[src/rtl/multicycle_control.sv]
// multicycle_control
//   Control FSM for the multi-cycle RV32I datapath. Steps each instruction
//   through FETCH / DECODE / EXEC / MEM / WB and drives the per-step datapath
//   controls. It stalls on the instruction and data memory ready handshakes
//   and counts retired instructions.
//
//   state | meaning
//   ------+-----------------------------------------------------------
//   0     | FETCH  : imem request; IR/PC load in the imem_ready cycle
//   1     | DECODE : latch opcode class; flag unsupported opcodes
//   2     | EXEC   : ALU operation for the latched class
//   3     | MEM    : data memory access, held until dmem_ready
//   4     | WB     : register-file write
//   5..7  | unreachable; recover to FETCH
//
// Ports
//   clk, rst             clock, synchronous active-high reset
//   opcode               IR opcode field, sampled in DECODE only
//   imem_ready           instruction data valid (honoured in FETCH only)
//   dmem_ready           data access completes (honoured in MEM only)
//   state                current step, 0 while rst is high
//   imem_req, ir_write, pc_write                 fetch controls
//   dmem_req, MemRead, MemWrite                  data memory controls
//   RegWrite, MemtoReg, ALUSrc, ALUOp, Branch    datapath controls
//   illegal              one-cycle pulse in DECODE for unsupported opcodes
//   instret              retired-instruction count, wraps
module multicycle_control #(
  parameter int OPCODE_WIDTH = 7,
  parameter int CNT_W        = 32
) (
  input  logic                    clk,
  input  logic                    rst,
  input  logic [OPCODE_WIDTH-1:0] opcode,
  input  logic                    imem_ready,
  input  logic                    dmem_ready,
  output logic [2:0]              state,
  output logic                    imem_req,
  output logic                    ir_write,
  output logic                    pc_write,
  output logic                    dmem_req,
  output logic                    MemRead,
  output logic                    MemWrite,
  output logic                    RegWrite,
  output logic                    MemtoReg,
  output logic                    ALUSrc,
  output logic [1:0]              ALUOp,
  output logic                    Branch,
  output logic                    illegal,
  output logic [CNT_W-1:0]        instret
);

  localparam logic [2:0] S_FETCH  = 3'd0;
  localparam logic [2:0] S_DECODE = 3'd1;
  localparam logic [2:0] S_EXEC   = 3'd2;
  localparam logic [2:0] S_MEM    = 3'd3;
  localparam logic [2:0] S_WB     = 3'd4;

  localparam logic [2:0] C_NONE = 3'd0;
  localparam logic [2:0] C_R    = 3'd1;
  localparam logic [2:0] C_ADDI = 3'd2;
  localparam logic [2:0] C_LW   = 3'd3;
  localparam logic [2:0] C_S    = 3'd4;
  localparam logic [2:0] C_B    = 3'd5;
  localparam logic [2:0] C_J    = 3'd6;

  localparam logic [OPCODE_WIDTH-1:0] OP_R    = OPCODE_WIDTH'(7'b0110011);
  localparam logic [OPCODE_WIDTH-1:0] OP_ADDI = OPCODE_WIDTH'(7'b0010011);
  localparam logic [OPCODE_WIDTH-1:0] OP_LW   = OPCODE_WIDTH'(7'b0000011);
  localparam logic [OPCODE_WIDTH-1:0] OP_S    = OPCODE_WIDTH'(7'b0100011);
  localparam logic [OPCODE_WIDTH-1:0] OP_B    = OPCODE_WIDTH'(7'b1100011);
  localparam logic [OPCODE_WIDTH-1:0] OP_J    = OPCODE_WIDTH'(7'b1101111);

  logic [2:0]       state_q, state_d;
  logic [2:0]       cls_q, cls_dec;
  logic [CNT_W-1:0] cnt_q;
  logic             retire;

  always_comb begin
    cls_dec = C_NONE;
    case (opcode)
      OP_R:    cls_dec = C_R;
      OP_ADDI: cls_dec = C_ADDI;
      OP_LW:   cls_dec = C_LW;
      OP_S:    cls_dec = C_S;
      OP_B:    cls_dec = C_B;
      OP_J:    cls_dec = C_J;
      default: cls_dec = C_NONE;
    endcase
  end

  // An instruction retires on the edge leaving its final step.
  assign retire = (state_q == S_WB)
               || (state_q == S_EXEC && cls_q == C_B)
               || (state_q == S_MEM && cls_q == C_S && dmem_ready);

  always_ff @(posedge clk) begin
    if (rst) begin
      state_q <= S_FETCH;
      cls_q   <= C_NONE;
      cnt_q   <= '0;
    end else begin
      state_q <= state_d;
      if (state_q == S_DECODE) cls_q <= cls_dec;
      if (retire) cnt_q <= cnt_q + CNT_W'(1);
    end
  end

  always_comb begin
    state_d = S_FETCH;
    case (state_q)
      S_FETCH:  state_d = imem_ready ? S_DECODE : S_FETCH;
      S_DECODE: state_d = (cls_dec == C_NONE) ? S_FETCH : S_EXEC;
      S_EXEC: begin
        case (cls_q)
          C_LW, C_S:       state_d = S_MEM;
          C_B:             state_d = S_FETCH;
          C_R, C_ADDI, C_J: state_d = S_WB;
          default:         state_d = S_FETCH;
        endcase
      end
      S_MEM: begin
        if (!dmem_ready)        state_d = S_MEM;
        else if (cls_q == C_LW) state_d = S_WB;
        else                    state_d = S_FETCH;
      end
      S_WB:     state_d = S_FETCH;
      default:  state_d = S_FETCH;
    endcase
  end

  // Everything is forced low while rst is high so no request or write
  // enable escapes during the reset cycle, whatever state was in flight.
  always_comb begin
    state    = 3'd0;
    imem_req = 1'b0;
    ir_write = 1'b0;
    pc_write = 1'b0;
    dmem_req = 1'b0;
    MemRead  = 1'b0;
    MemWrite = 1'b0;
    RegWrite = 1'b0;
    MemtoReg = 1'b0;
    ALUSrc   = 1'b0;
    ALUOp    = 2'b00;
    Branch   = 1'b0;
    illegal  = 1'b0;
    instret  = '0;
    if (!rst) begin
      state   = state_q;
      instret = cnt_q;
      case (state_q)
        S_FETCH: begin
          imem_req = 1'b1;
          ir_write = imem_ready;
          pc_write = imem_ready;
        end
        // Class is not latched until the end of DECODE, so the illegal
        // flag comes straight from the live opcode.
        S_DECODE: illegal = (cls_dec == C_NONE);
        S_EXEC: begin
          case (cls_q)
            C_R:             ALUOp  = 2'b10;
            C_ADDI, C_LW, C_S: ALUSrc = 1'b1;
            C_B: begin
              ALUOp  = 2'b01;
              Branch = 1'b1;
            end
            C_J:             Branch = 1'b1;
            default: ;
          endcase
        end
        S_MEM: begin
          dmem_req = 1'b1;
          MemRead  = (cls_q == C_LW);
          MemWrite = (cls_q == C_S);
        end
        S_WB: begin
          RegWrite = 1'b1;
          MemtoReg = (cls_q == C_LW);
        end
        default: ;
      endcase
    end
  end

endmodule
[config.mk]
export PLATFORM = asap7
export DESIGN_NAME = multicycle_control
export DESIGN_NICKNAME = d
export VERILOG_FILES = /design/src/rtl/multicycle_control.sv
export SDC_FILE = /design/constraint.sdc
export NUM_CORES = 1
export LEC_CHECK = 0
export ABC_CLOCK_PERIOD_IN_PS = 545
export BUFFER_PORTS_ARGS = -buffer_cell BUFx2_ASAP7_75t_R
export CORE_MARGIN = 1
export CORE_UTILIZATION = 28
export CORNER = WC
export DETAILED_ROUTE_END_ITERATION = 6
export GPL_TIMING_DRIVEN = 0
export PLACE_DENSITY = 0.45
export SLEW_MARGIN = 20
export SYNTH_ARGS = -nofsm -noshare
export SYNTH_HDL_FRONTEND = slang
export SYNTH_SLANG_ARGS = --single-unit
[constraint.sdc]
# times in ps, capacitances in fF
create_clock -name clk -period 545 [get_ports clk]
set_clock_uncertainty 10 [all_clocks]
set_input_delay 27.25 -clock clk [delete_from_list [all_inputs] [get_ports clk]]
set_output_delay 27.25 -clock clk [all_outputs]
set_load 0.5 [all_outputs]
==> results by group, run 1 <==
Setup path
  – Startpoint types: flip-flop
  – Slowest-stage cell, CP: DFFHQNx1
  – Worst r2r path cells: 6
  – R2r endpoint: cnt_q[4]
  – Crit end category: flip-flop
  – Critical path data arrival time: about 560 ps
  – Worst Path Max Fanout: 10
  – CP peak stage delay: 111 ps
  – Reg-to-reg startpoint: state_q[1]
  – WS Path Type: flip-flop to flip-flop
  – Setup slack, reg-to-reg: 31 ps
  – Crit path cell chain: INVx1 -> AND4x1 -> AOI211x1 -> BUFx3 -> OR5x1 -> AOI21x1
  – CP startpoint: state_q[1]
  – Worst setup endpoint: cnt_q[4]
  – Critical path data required time: approximately 600 ps

Power and ir drop
  – Internal: approximately 0.093 mW
  – P_leak: ~590 nW
  – Seq pwr share: roughly 54%
  – Part of the power in the clock network: 37.0%
  – Psw: 0.02875 mW
  – Pwr Density: between 2000 and 3000 mW/mm^2
  – Switching share of power: between 20% and 30%
  – Combinational power share: between 9 and 10%
  – Worst vdd ir: between 0.0008 and 0.0009 V

Logic synthesis
  – #FFs+latches synth: 38
  – Synth cell types: 28
  – Top-count cell post-synth: NOR2x1
  – YS warnings: 1
  – Top_reg_cell synth: DFFHQNx1
  – Most common library cells after synthesis: 47 x NOR2x1, 38 x DFFHQNx1, 31 x OR3x1, 26 x INVx1, 23 x BUFx2
  – Top-area cell type share of the netlist area: around 29%
  – Leading area contributor after synthesis: DFFHQNx1
  – Post-synthesis async set-or-reset flop share: 0%
  – Syn nets: ~330
  – Syn Std Cell Area: 37.59 sq um
  – Synth top area cells: DFFHQNx1 29%, NOR2x1 11%, OR3x1 7.2%, AND5x1 6.2%, AND3x1 5.1%
  – Mean Syn Cell Area: 0.1171 sq um
  – Post-synthesis sequential area ratio: 29.48%
  – Syn Inst Count: about 320

Layout
  – Final Non-Filler Cells: between 400 and 500
  – Util after Layout: ~35%
  – Layout overhead on the synthesized area: 20.56%
  – Layout Nets: 399
  – Share of layout cells above drive strength 1: 34.70%
  – ANT cells: 0

Drt
  – WL final: around 950 um
  – Routed Antenna Nets: 0
  – Via density per instance: between 6 and 7
  – DRC viols: 0
  – DRT iter0 DRCs: 70
  – WL/cell: between 2 and 2.5 um
  – Vias: 3160
  – DRT Pass-1 Iters: 3

Timing
  – Setup TNS: 0 ps
  – Final hold slack: roughly 7 ps
  – Minimum clock period: 514.2 ps
  – Final hold violations: 0
  – Slew at the pin with the worst max-slew slack: between 100 and 150 ps
  – RSZ-0062 raised after global routing: false
  – Pins Over Slew Limit: 0
  – Rel. slew slack: about 60%
  – Fin crit share: approximately 94%
  – Achievable frequency: a little under 2000 MHz
  – Setup violations, final: 0

Clock tree
  – Clk root buf: BUFx4
  – Worst-path clk slew: roughly 36 ps
  – Worst-Skew Late Latency: slightly above 80 ps
  – Clk buf depth: 2
  – CTS Buf Count: 5
  – CTS tree: built
  – CTS resizes: 0
  – Htree depth: 2
  – Clock sinks: 38

Placement
  – RD Place Congestion: around 0.53
  – Post-DP HPWL: around 700 um
  – IO buf count: between 50 and 60
  – Placed cell count: around 460

Floorplanning
  – Core ar.: 131.0 sq um
  – Die footprint: approximately 180 sq um
  – Die width: around 14 um
  – I/O pins: 59
  – Die Ht: around 14 um
  – Rows: 42
  – Initial Util: between 20% and 30%

Worst hold path
  – Hold crit path type: input pin to flip-flop
  – Origin of the worst min-delay path: opcode[1]

Global route
  – Global-route usage over all layers: approximately 6.3%
  – Largest net degree at the start of global routing: 12
  – Total grt overflow: 0
  – First-pass GRT wire length: ~1500 um
  – Number of global-route vias before repair: around 3000

Job
  – Max-Cap Viols: 0

Status
  – Outcome: finished, final reports clean
cell families (layout without fill, tap and decap cells):
family | Yosys count | in the layout | share of synthesized area (%)
and+or+nand+nor | 175 | 175 | 44.72
xor gates and xnor gates | 2 | 2 | 0.8534
buffers and inverters | 56 | 124 | 9.891
AOI/OAI and AO/OA | 50 | 50 | 15.05
DFF | 38 | 38 | 29.48
layout by cell type (no fill, tap or decap):
cell	instances
BUFx2	84
NOR2x1	47
DFFHQNx1	38
OR3x1	31
INVx1	26
AND3x1	22
AND5x1	20
AO21x1	20
OR4x1	16
AND2x2	9
OR2x2	9
OA21x2	8
OR5x1	8
OAI21x1	7
BUFx6f	5
AND4x1	5
NOR3x1	5
BUFx4	5
AOI211x1	4
AOI21x1	3
OA211x2	3
BUFx3	2
OA31x2	2
NAND2x1	2
AO21x2	2
XOR2x2	1
OR3x2	1
AO211x2	1
XNOR2x2	1
BUFx4f	1
BUFx10	1
power groups by stage:
| stage | logic [mW] | clock network, mW | registers, mW |
|---|---|---|---|
| 4_1_cts | 0.0113 | 0.0460 | 0.0657 |
| 5_1_grt | 0.0118 | 0.0481 | 0.0656 |
| 3_3_place_gp | 0.0110 | 0 | 0.0684 |
| 6_report | 0.0111 | 0.0452 | 0.0657 |
| 2_1_floorplan | 0.00782 | 0 | 0.0683 |
| 3_5_place_dp | 0.0110 | 0 | 0.0684 |
area by class of cell:
class                           instances  area, sq um
Fill cell                             671        85.73
Multi-Input combinational cell        227        22.79
Sequential cell                        38        11.08
Timing Repair Buffer                   60        4.374
Buffer                                 30        2.581
Tap cell                               84        2.449
Inverter                               26        1.137
Clock buffer                            8       0.9040
routing by layer:
metal	GRT usage [%]	up-vias	wire [um]
M1	-	1285	-
M2	13.81	1707	396
M3	12.75	128	459
M4	2.329	40	67
M5	1.562	0	28
M6	0	0	0
M7	0	-	0
flip-flops by register name, summed over array words and instances, names as in the netlist:
| register | cells |
|---|---|
| cls_q | 3 |
| cnt_q | 32 |
| state_q | 3 |
worst max-delay path, delay by kind of cell (launching register included):
family	cells	cell delay (ps)
compound gates	2	96
flops	1	111
simple gates	2	150
buf+inv	2	125
how the worst min path moves through the flow:
stage                          end  slack [ps]  cells after the start
after floorplan           cls_q[1]          49                      3
after global placement    cnt_q[4]          78                      1
after detailed placement  cnt_q[4]          78                      1
after CTS                 cls_q[1]           6                      4
after global routing      cls_q[1]          10                      4
final                     cls_q[1]           7                      4
stage by stage:
step | worst slack (ps) | total power [mW] | area, sq um
final | 30.83 | 0.1220 | 45.31
after global routing | 8.254 | 0.1255 | 45.31
after CTS | 28.57 | 0.1230 | 45.31
after detailed placement | 32.46 | 0.07942 | 44.26
after global placement | 31.81 | 0.07939 | 44.26
after floorplan | 64.27 | 0.07615 | 37.59
timing repair:
action / 4_1_cts / 5_1_grt
hold buffers: 2 / 0
setup buffers: 0 / 0
endpoints found under the hold margin: 2 / 0
(Power assumes the default switching activity.)
==> inputs of run 2 (changes only) <==
ABC_AREA = 1   (was default)
PLACE_DENSITY = 0.44   (was 0.45)
==> run 2 against run 1 <==
- non-clock buffer count decreased by 6
- core utilization down 1.1 points
- sequential share of layout area down 5.8 points
- count of clock-buffer cells in the layout decreased by 3
- flip-flop and latch count is the same
- combinational power grew 9.9%
- routed wire length up 29%
- worst hold slack lost 2.8 ps
- clock power decreased by 8.2%
- register-to-register slack better by 31 ps
- critical path type is now flip-flop to output pin
==> results by group, run 2 <==
Status
  – Outcome: finished, final reports clean

Logic synthesis
  – Mean Syn Cell Area: approximately 0.11 sq um
  – #FFs+latches synth: 38
  – Top-count cell post-synth: NOR2x1
  – Syn Std Cell Area: 50.99 sq um
  – Syn nets: approximately 470
  – Top_reg_cell synth: DFFHQNx1
  – Top-area cell type share of the netlist area: 21.73%
  – Leading area contributor after synthesis: DFFHQNx1
  – Post-synthesis async set-or-reset flop share: 0%
  – YS warnings: 1
  – Synth cell types: 27
  – Synth top area cells: DFFHQNx1 22%, NOR2x1 19%, NAND2x1 14%, AOI21x1 9.6%, NOR3x1 6.0%
  – Post-synthesis sequential area ratio: approximately 22%
  – Syn Inst Count: between 400 and 500
  – Most common library cells after synthesis: 110 x NOR2x1, 82 x NAND2x1, 42 x AOI21x1, 39 x INVx1, 38 x DFFHQNx1

Floorplanning
  – I/O pins: 59
  – Rows: 49
  – Die Ht: 15.49 um
  – Die width: 15.49 um
  – Core ar.: ~180 sq um
  – Initial Util: approximately 29%
  – Die footprint: ~240 sq um

Drt
  – Via density per instance: ~5.9
  – M3 WL: about 590 um
  – DRT Pass-1 Iters: 4
  – WL final: about 1200 um
  – Routed Antenna Nets: 0
  – WL/cell: 1.948 um
  – DRT iter0 DRCs: between 70 and 80
  – WL M2: 540 um
  – Top layer in use: M5
  – DRC viols: 0
  – Vias: 3752
  – M4 wire length: around 65 um

Layout
  – Top Registers: cnt_q (32), cls_q (3), state_q (3)
  – Most frequent cells in the layout: 110 x NOR2x1, 82 x NAND2x1, 79 x BUFx2
  – Top reg by flops: cnt_q
  – Layout Nets: 544
  – Layout overhead on the synthesized area: 16.82%
  – Commonest non-fill, non-tap cell in the layout: NOR2x1
  – ANT cells: 0
  – Layout filler cell count: between 900 and 1000
  – Share of layout cells above drive strength 1: 28.65%
  – Design area: 59.56 sq um
  – Number of flip-flops under the largest register name: 32

Timing
  – Setup violations, final: 0
  – Slew at the pin with the worst max-slew slack: ~110 ps
  – Final hold violations: 0
  – Rel. slew slack: between 60% and 70%
  – RSZ-0062 raised after global routing: false
  – Minimum clock period: 501.2 ps
  – Setup TNS: 0 ps
  – Fin crit share: 91.96%
  – Achievable frequency: roughly 2000 MHz
  – Pins Over Slew Limit: 0

Global route
  – Number of global-route vias before repair: between 3000 and 4000
  – First-pass GRT wire length: between 1500 and 2000 um
  – Largest net degree at the start of global routing: 14
  – Global-route usage over all layers: 6.367%
  – Total grt overflow: 0

Placement
  – IO buf count: 58
  – RD Place Congestion: roughly 0.56
  – Post-DP HPWL: a little under 1000 um
  – Placed inst area: between 50 and 60 sq um

Clock tree
  – CTS Buf Count: 5
  – Setup Fix Bufs, Post-CTS: 0
  – CTS resizes: 0
  – Clock sinks: 38
  – Hold buffer count at cts: 10
  – Clk root buf: BUFx4
  – CTS tree: built
  – Worst-path clk slew: about 42 ps
  – Worst-Skew Late Latency: 87 ps
  – Clk buf depth: 2
  – Htree depth: 2

Power and ir drop
  – Worst vdd ir: ~0.00073 V
  – Pwr Density: between 2000 and 2500 mW/mm^2
  – P_leak: between 700 and 800 nW
  – Final Total Pwr: roughly 0.12 mW

Setup path
  – Worst Path Max Fanout: 6
  – Critical path data arrival time: 464 ps
  – Crit end category: output pin
  – WS Path Type: flip-flop to output pin
  – Startpoint types: flip-flop
  – Critical path data required time: a little over 500 ps

Job
  – Max-Cap Viols: 0

Worst hold path
  – Hold crit path type: input pin to flip-flop
-- run 2: cell types whose count changed after synthesis, moves of 16 or more --
cell	previous run	this run
NOR2x1	47	110
OR4x1	16	0
AOI21x1	3	42
AND5x1	20	1
NAND2x1	2	82
AND2x2	9	31
OR3x1	31	7
-- run 2: worst paths after layout --
path / from / endpoint / slack, ps / depth (start not counted)
hold / removal: opcode[3] / state_q[1] / 4 / 4
setup / recovery: state_q[2] / Branch / 44 / 6
setup reg to reg: cls_q[1] / cnt_q[24] / 62 / 8
hold reg to reg: cnt_q[31] / cnt_q[31] / 113 / 3
-- run 2: metrics by stage --
step	setup slack, ps	hold WS (ps)	cells	util [%]
after CTS	44.54	2.462	632	33.48
after global placement	65.62	77.81	614	32.64
after detailed placement	68.63	78.75	614	32.64
final	43.82	4.211	632	33.48
after global routing	22.07	2.906	632	33.48
after floorplan	116.2	48.88	458	-
-- run 2: critical path, stage by stage, from the launching register on --
cell      delay (ps)
DFFHQNx1         120
INVx1             40
NOR2x1            46
AND3x1            64
AND3x1            49
AO21x1            29
BUFx2             28
-- run 2: layer usage --
metal	global-route usage, %	up-vias
M1	-	1591
M2	14.39	2016
M3	12.94	111
M4	1.932	34
M5	1.552	0
M6	0	0
M7	0	-
-- run 2: area by class of cell --
cell class / instances / area (sq um) / area share [%]
multi-input cells: 361 / 36.20 / 60.78
flip-flops and latches: 38 / 11.08 / 18.60
repair buffers: 68 / 4.957 / 8.323
well taps: 98 / 2.858 / 4.798
inverters: 43 / 2.056 / 3.452
plain buffers: 16 / 1.648 / 2.766
clock buffers: 5 / 0.5103 / 0.8568
clock inverters: 3 / 0.2479 / 0.4162
-- run 2: kinds of logic after synthesis --
| logic type | Yosys count | share of synthesized area [%] |
|---|---|---|
| flops | 38 | 21.73 |
| buf+inv | 59 | 7.263 |
| simple gates | 270 | 50.59 |
| xor+xnor | 7 | 2.202 |
| compound gates | 84 | 18.22 |
-- run 2: report_power, final --
part | switching (mW) | leakage, nW | internal [mW]
Clock | 0.0263 | 12.1 | 0.0152
Combinational | 0.00707 | 651 | 0.00453
Sequential | 0.000712 | 95.9 | 0.0650
Total | 0.0340 | 759 | 0.0848
==> inputs of run 3 (changes only) <==
ABC_CLOCK_PERIOD_IN_PS = 417   (was 545)
PLACE_DENSITY = 0.45   (was 0.44)
clock period = 417 ps   (was 545 ps; I/O delays follow)
==> run 3 against run 2 <==
- combinational power increased by 48%
- non-clock buffer count increased by 40
- design area increased by 9.2%
- count of clock-buffer cells in the layout increased by 3
- via count increased by 4.8%
- highest routed layer unchanged
- register-to-register slack got worse by 54 ps
- power increased by 53%
==> results by group, run 3 (synthesized netlist as in run 2, its figures left out) <==
Placement
  – RD Place Congestion: approximately 0.55
  – IO buf count: 58
  – Placed inst area: around 58 sq um
  – Post-DP HPWL: about 980 um

Layout
  – Util after Layout: between 30 and 40%
  – Layout filler cell count: between 900 and 1000
  – Layout overhead on the synthesized area: 27.51%
  – Layout Nets: ~600
  – Top reg by flops: cnt_q
  – Top Registers: cnt_q (32), cls_q (3), state_q (3)
  – Design area: 65.01 sq um
  – Number of flip-flops under the largest register name: 32
  – Multi-input gate area: 37.14 sq um
  – Reg area: approximately 11 sq um
  – Share of layout cells above drive strength 1: a little over a third
  – Most frequent cells in the layout: 107 x BUFx2, 106 x NOR2x1, 77 x NAND2x1
  – ANT cells: 0
  – Commonest non-fill, non-tap cell in the layout: BUFx2

Clock tree
  – Clock sinks: 38
  – CTS Buf Count: 5
  – Htree depth: 2
  – Clk buf depth: 2
  – Worst-path clk slew: approximately 39 ps
  – Worst-Skew Late Latency: around 86 ps
  – CTS tree: built
  – Clk root buf: BUFx4

Setup path
  – Critical path data arrival time: 385 ps
  – Critical path data required time: around 390 ps
  – WS Path Type: flip-flop to output pin
  – Startpoint types: flip-flop
  – Slowest-stage cell, CP: DFFHQNx1
  – Crit end category: output pin
  – Crit path cell chain: BUFx3 -> INVx3 -> NOR2x2 -> AND3x4 -> AND3x1 -> AO21x1 -> BUFx3
  – Crit path top cell by count: BUFx3
  – CP peak stage delay: 92 ps
  – Worst path bufs/invs: 3
  – Cell family with most CP delay: simple AND/OR/NAND/NOR gates
  – Worst Path Max Fanout: 4

Floorplanning
  – Die Ht: approximately 15 um
  – Die width: 15.49 um
  – Rows: between 40 and 50
  – Die footprint: 240.1 sq um
  – I/O pins: slightly below 60
  – Initial Util: 28.66%
  – Core ar.: 177.9 sq um

Timing
  – Minimum clock period: about 420 ps
  – Setup violations, final: 0
  – Slew at the pin with the worst max-slew slack: 115.2 ps
  – RSZ-0062 raised after global routing: true
  – Achievable frequency: around 2400 MHz
  – Rel. slew slack: between 60% and 70%
  – Final hold violations: 0
  – Fin crit share: between 90% and 100%
  – Pins Over Slew Limit: 0

Job
  – Max-Cap Viols: 0

Status
  – Outcome: finished, final reports clean

Power and ir drop
  – Pwr Density: roughly 2800 mW/mm^2
  – Worst vdd ir: 0.002013 V
  – P_leak: about 900 nW

Drt
  – Routed Antenna Nets: 0
  – Vias: ~4000
  – DRT iter0 DRCs: 53
  – DRT Pass-1 Iters: 3
  – DRC viols: 0
  – WL final: between 1000 and 1500 um
  – Via density per instance: between 5 and 6
  – WL/cell: ~1.9 um

Global route
  – First-pass GRT wire length: 1967 um
  – Total grt overflow: 0
  – Global-route usage over all layers: ~6.5%
  – Largest net degree at the start of global routing: 13
  – Number of global-route vias before repair: approximately 3800

Worst hold path
  – Hold crit path type: input pin to flip-flop
## run 3: changes by cell type in the layout (fill, tap and decap cells not counted), moves of 3 or more
cell,previous run,this run
BUFx12f,2,6
AND3x1,8,5
NAND2x1,82,77
BUFx3,2,9
NOR2x2,5,9
NAND2x2,2,7
NOR2x1,110,106
BUFx2,79,107
## run 3: worst paths after layout
kind	depth (start not counted)	slack (ps)	start	endpoint
max	7	0.9	state_q[2]	Branch
min reg2reg	3	115	cnt_q[31]	cnt_q[31]
max reg2reg	10	8	state_q[1]	cnt_q[18]
min	4	3	opcode[2]	state_q[1]
## run 3: area by class of cell
| class | instances | area share (%) |
|---|---|---|
| Multi-Input combinational cell | 361 | 57.12 |
| Sequential cell | 38 | 17.04 |
| Timing Repair Buffer | 109 | 13.16 |
| Tap cell | 98 | 4.396 |
| Inverter | 43 | 3.319 |
| Buffer | 15 | 2.871 |
| Clock buffer | 8 | 1.951 |
| Timing Repair inverter | 1 | 0.1346 |
## run 3: power by group
group          switching, mW  internal [mW]
combinational         0.0103        0.00708
sequential          0.000619         0.0851
clock                 0.0324         0.0470
## run 3: timing repair
item                                    in CTS  in global routing
hold buffers                                12                  0
endpoints found under the setup margin      38                 35
cloned                                       0                  4
pin swaps                                    4                  6
resized for setup                           10                 24
endpoints found under the hold margin        5                  0
setup buffers                               17                 19
## run 3: worst reg2reg max path: stages, from the launching register on
cell      delay (ps)
DFFHQNx1         102
INVx3             24
AND3x4            45
INVx3             13
OAI21x1           31
NOR2x2            32
BUFx12f           37
BUFx12f           34
OAI21x1           22
NAND2x1           24
NOR2x2            17
## run 3: per-layer routing
metal / vias to the layer above / wire length [um] / GRT usage [%]
M1: 1671 / - / -
M2: 2101 / 558 / 14.65
M3: 126 / 633 / 13.29
M4: 34 / 62 / 1.786
M5: 0 / 32 / 1.653
M6: 0 / 0 / 0
M7: - / 0 / 0
## run 3: metrics by stage
| stage | setup TNS [ps] | setup WS [ps] | cells | total power, mW | hold slack, ps |
|---|---|---|---|---|---|
| after floorplan | -117.4 | -11.15 | 458 | 0.1007 | 40.79 |
| after global placement | -1604 | -65.39 | 614 | 0.1047 | 71.26 |
| after detailed placement | -1505 | -60.86 | 614 | 0.1048 | 72.13 |
| after CTS | -7.598 | -7.598 | 651 | 0.1843 | 1.114 |
| after global routing | -102.5 | -12.81 | 673 | 0.1893 | 1.101 |
| final | 0 | 0.8596 | 673 | 0.1833 | 2.878 |
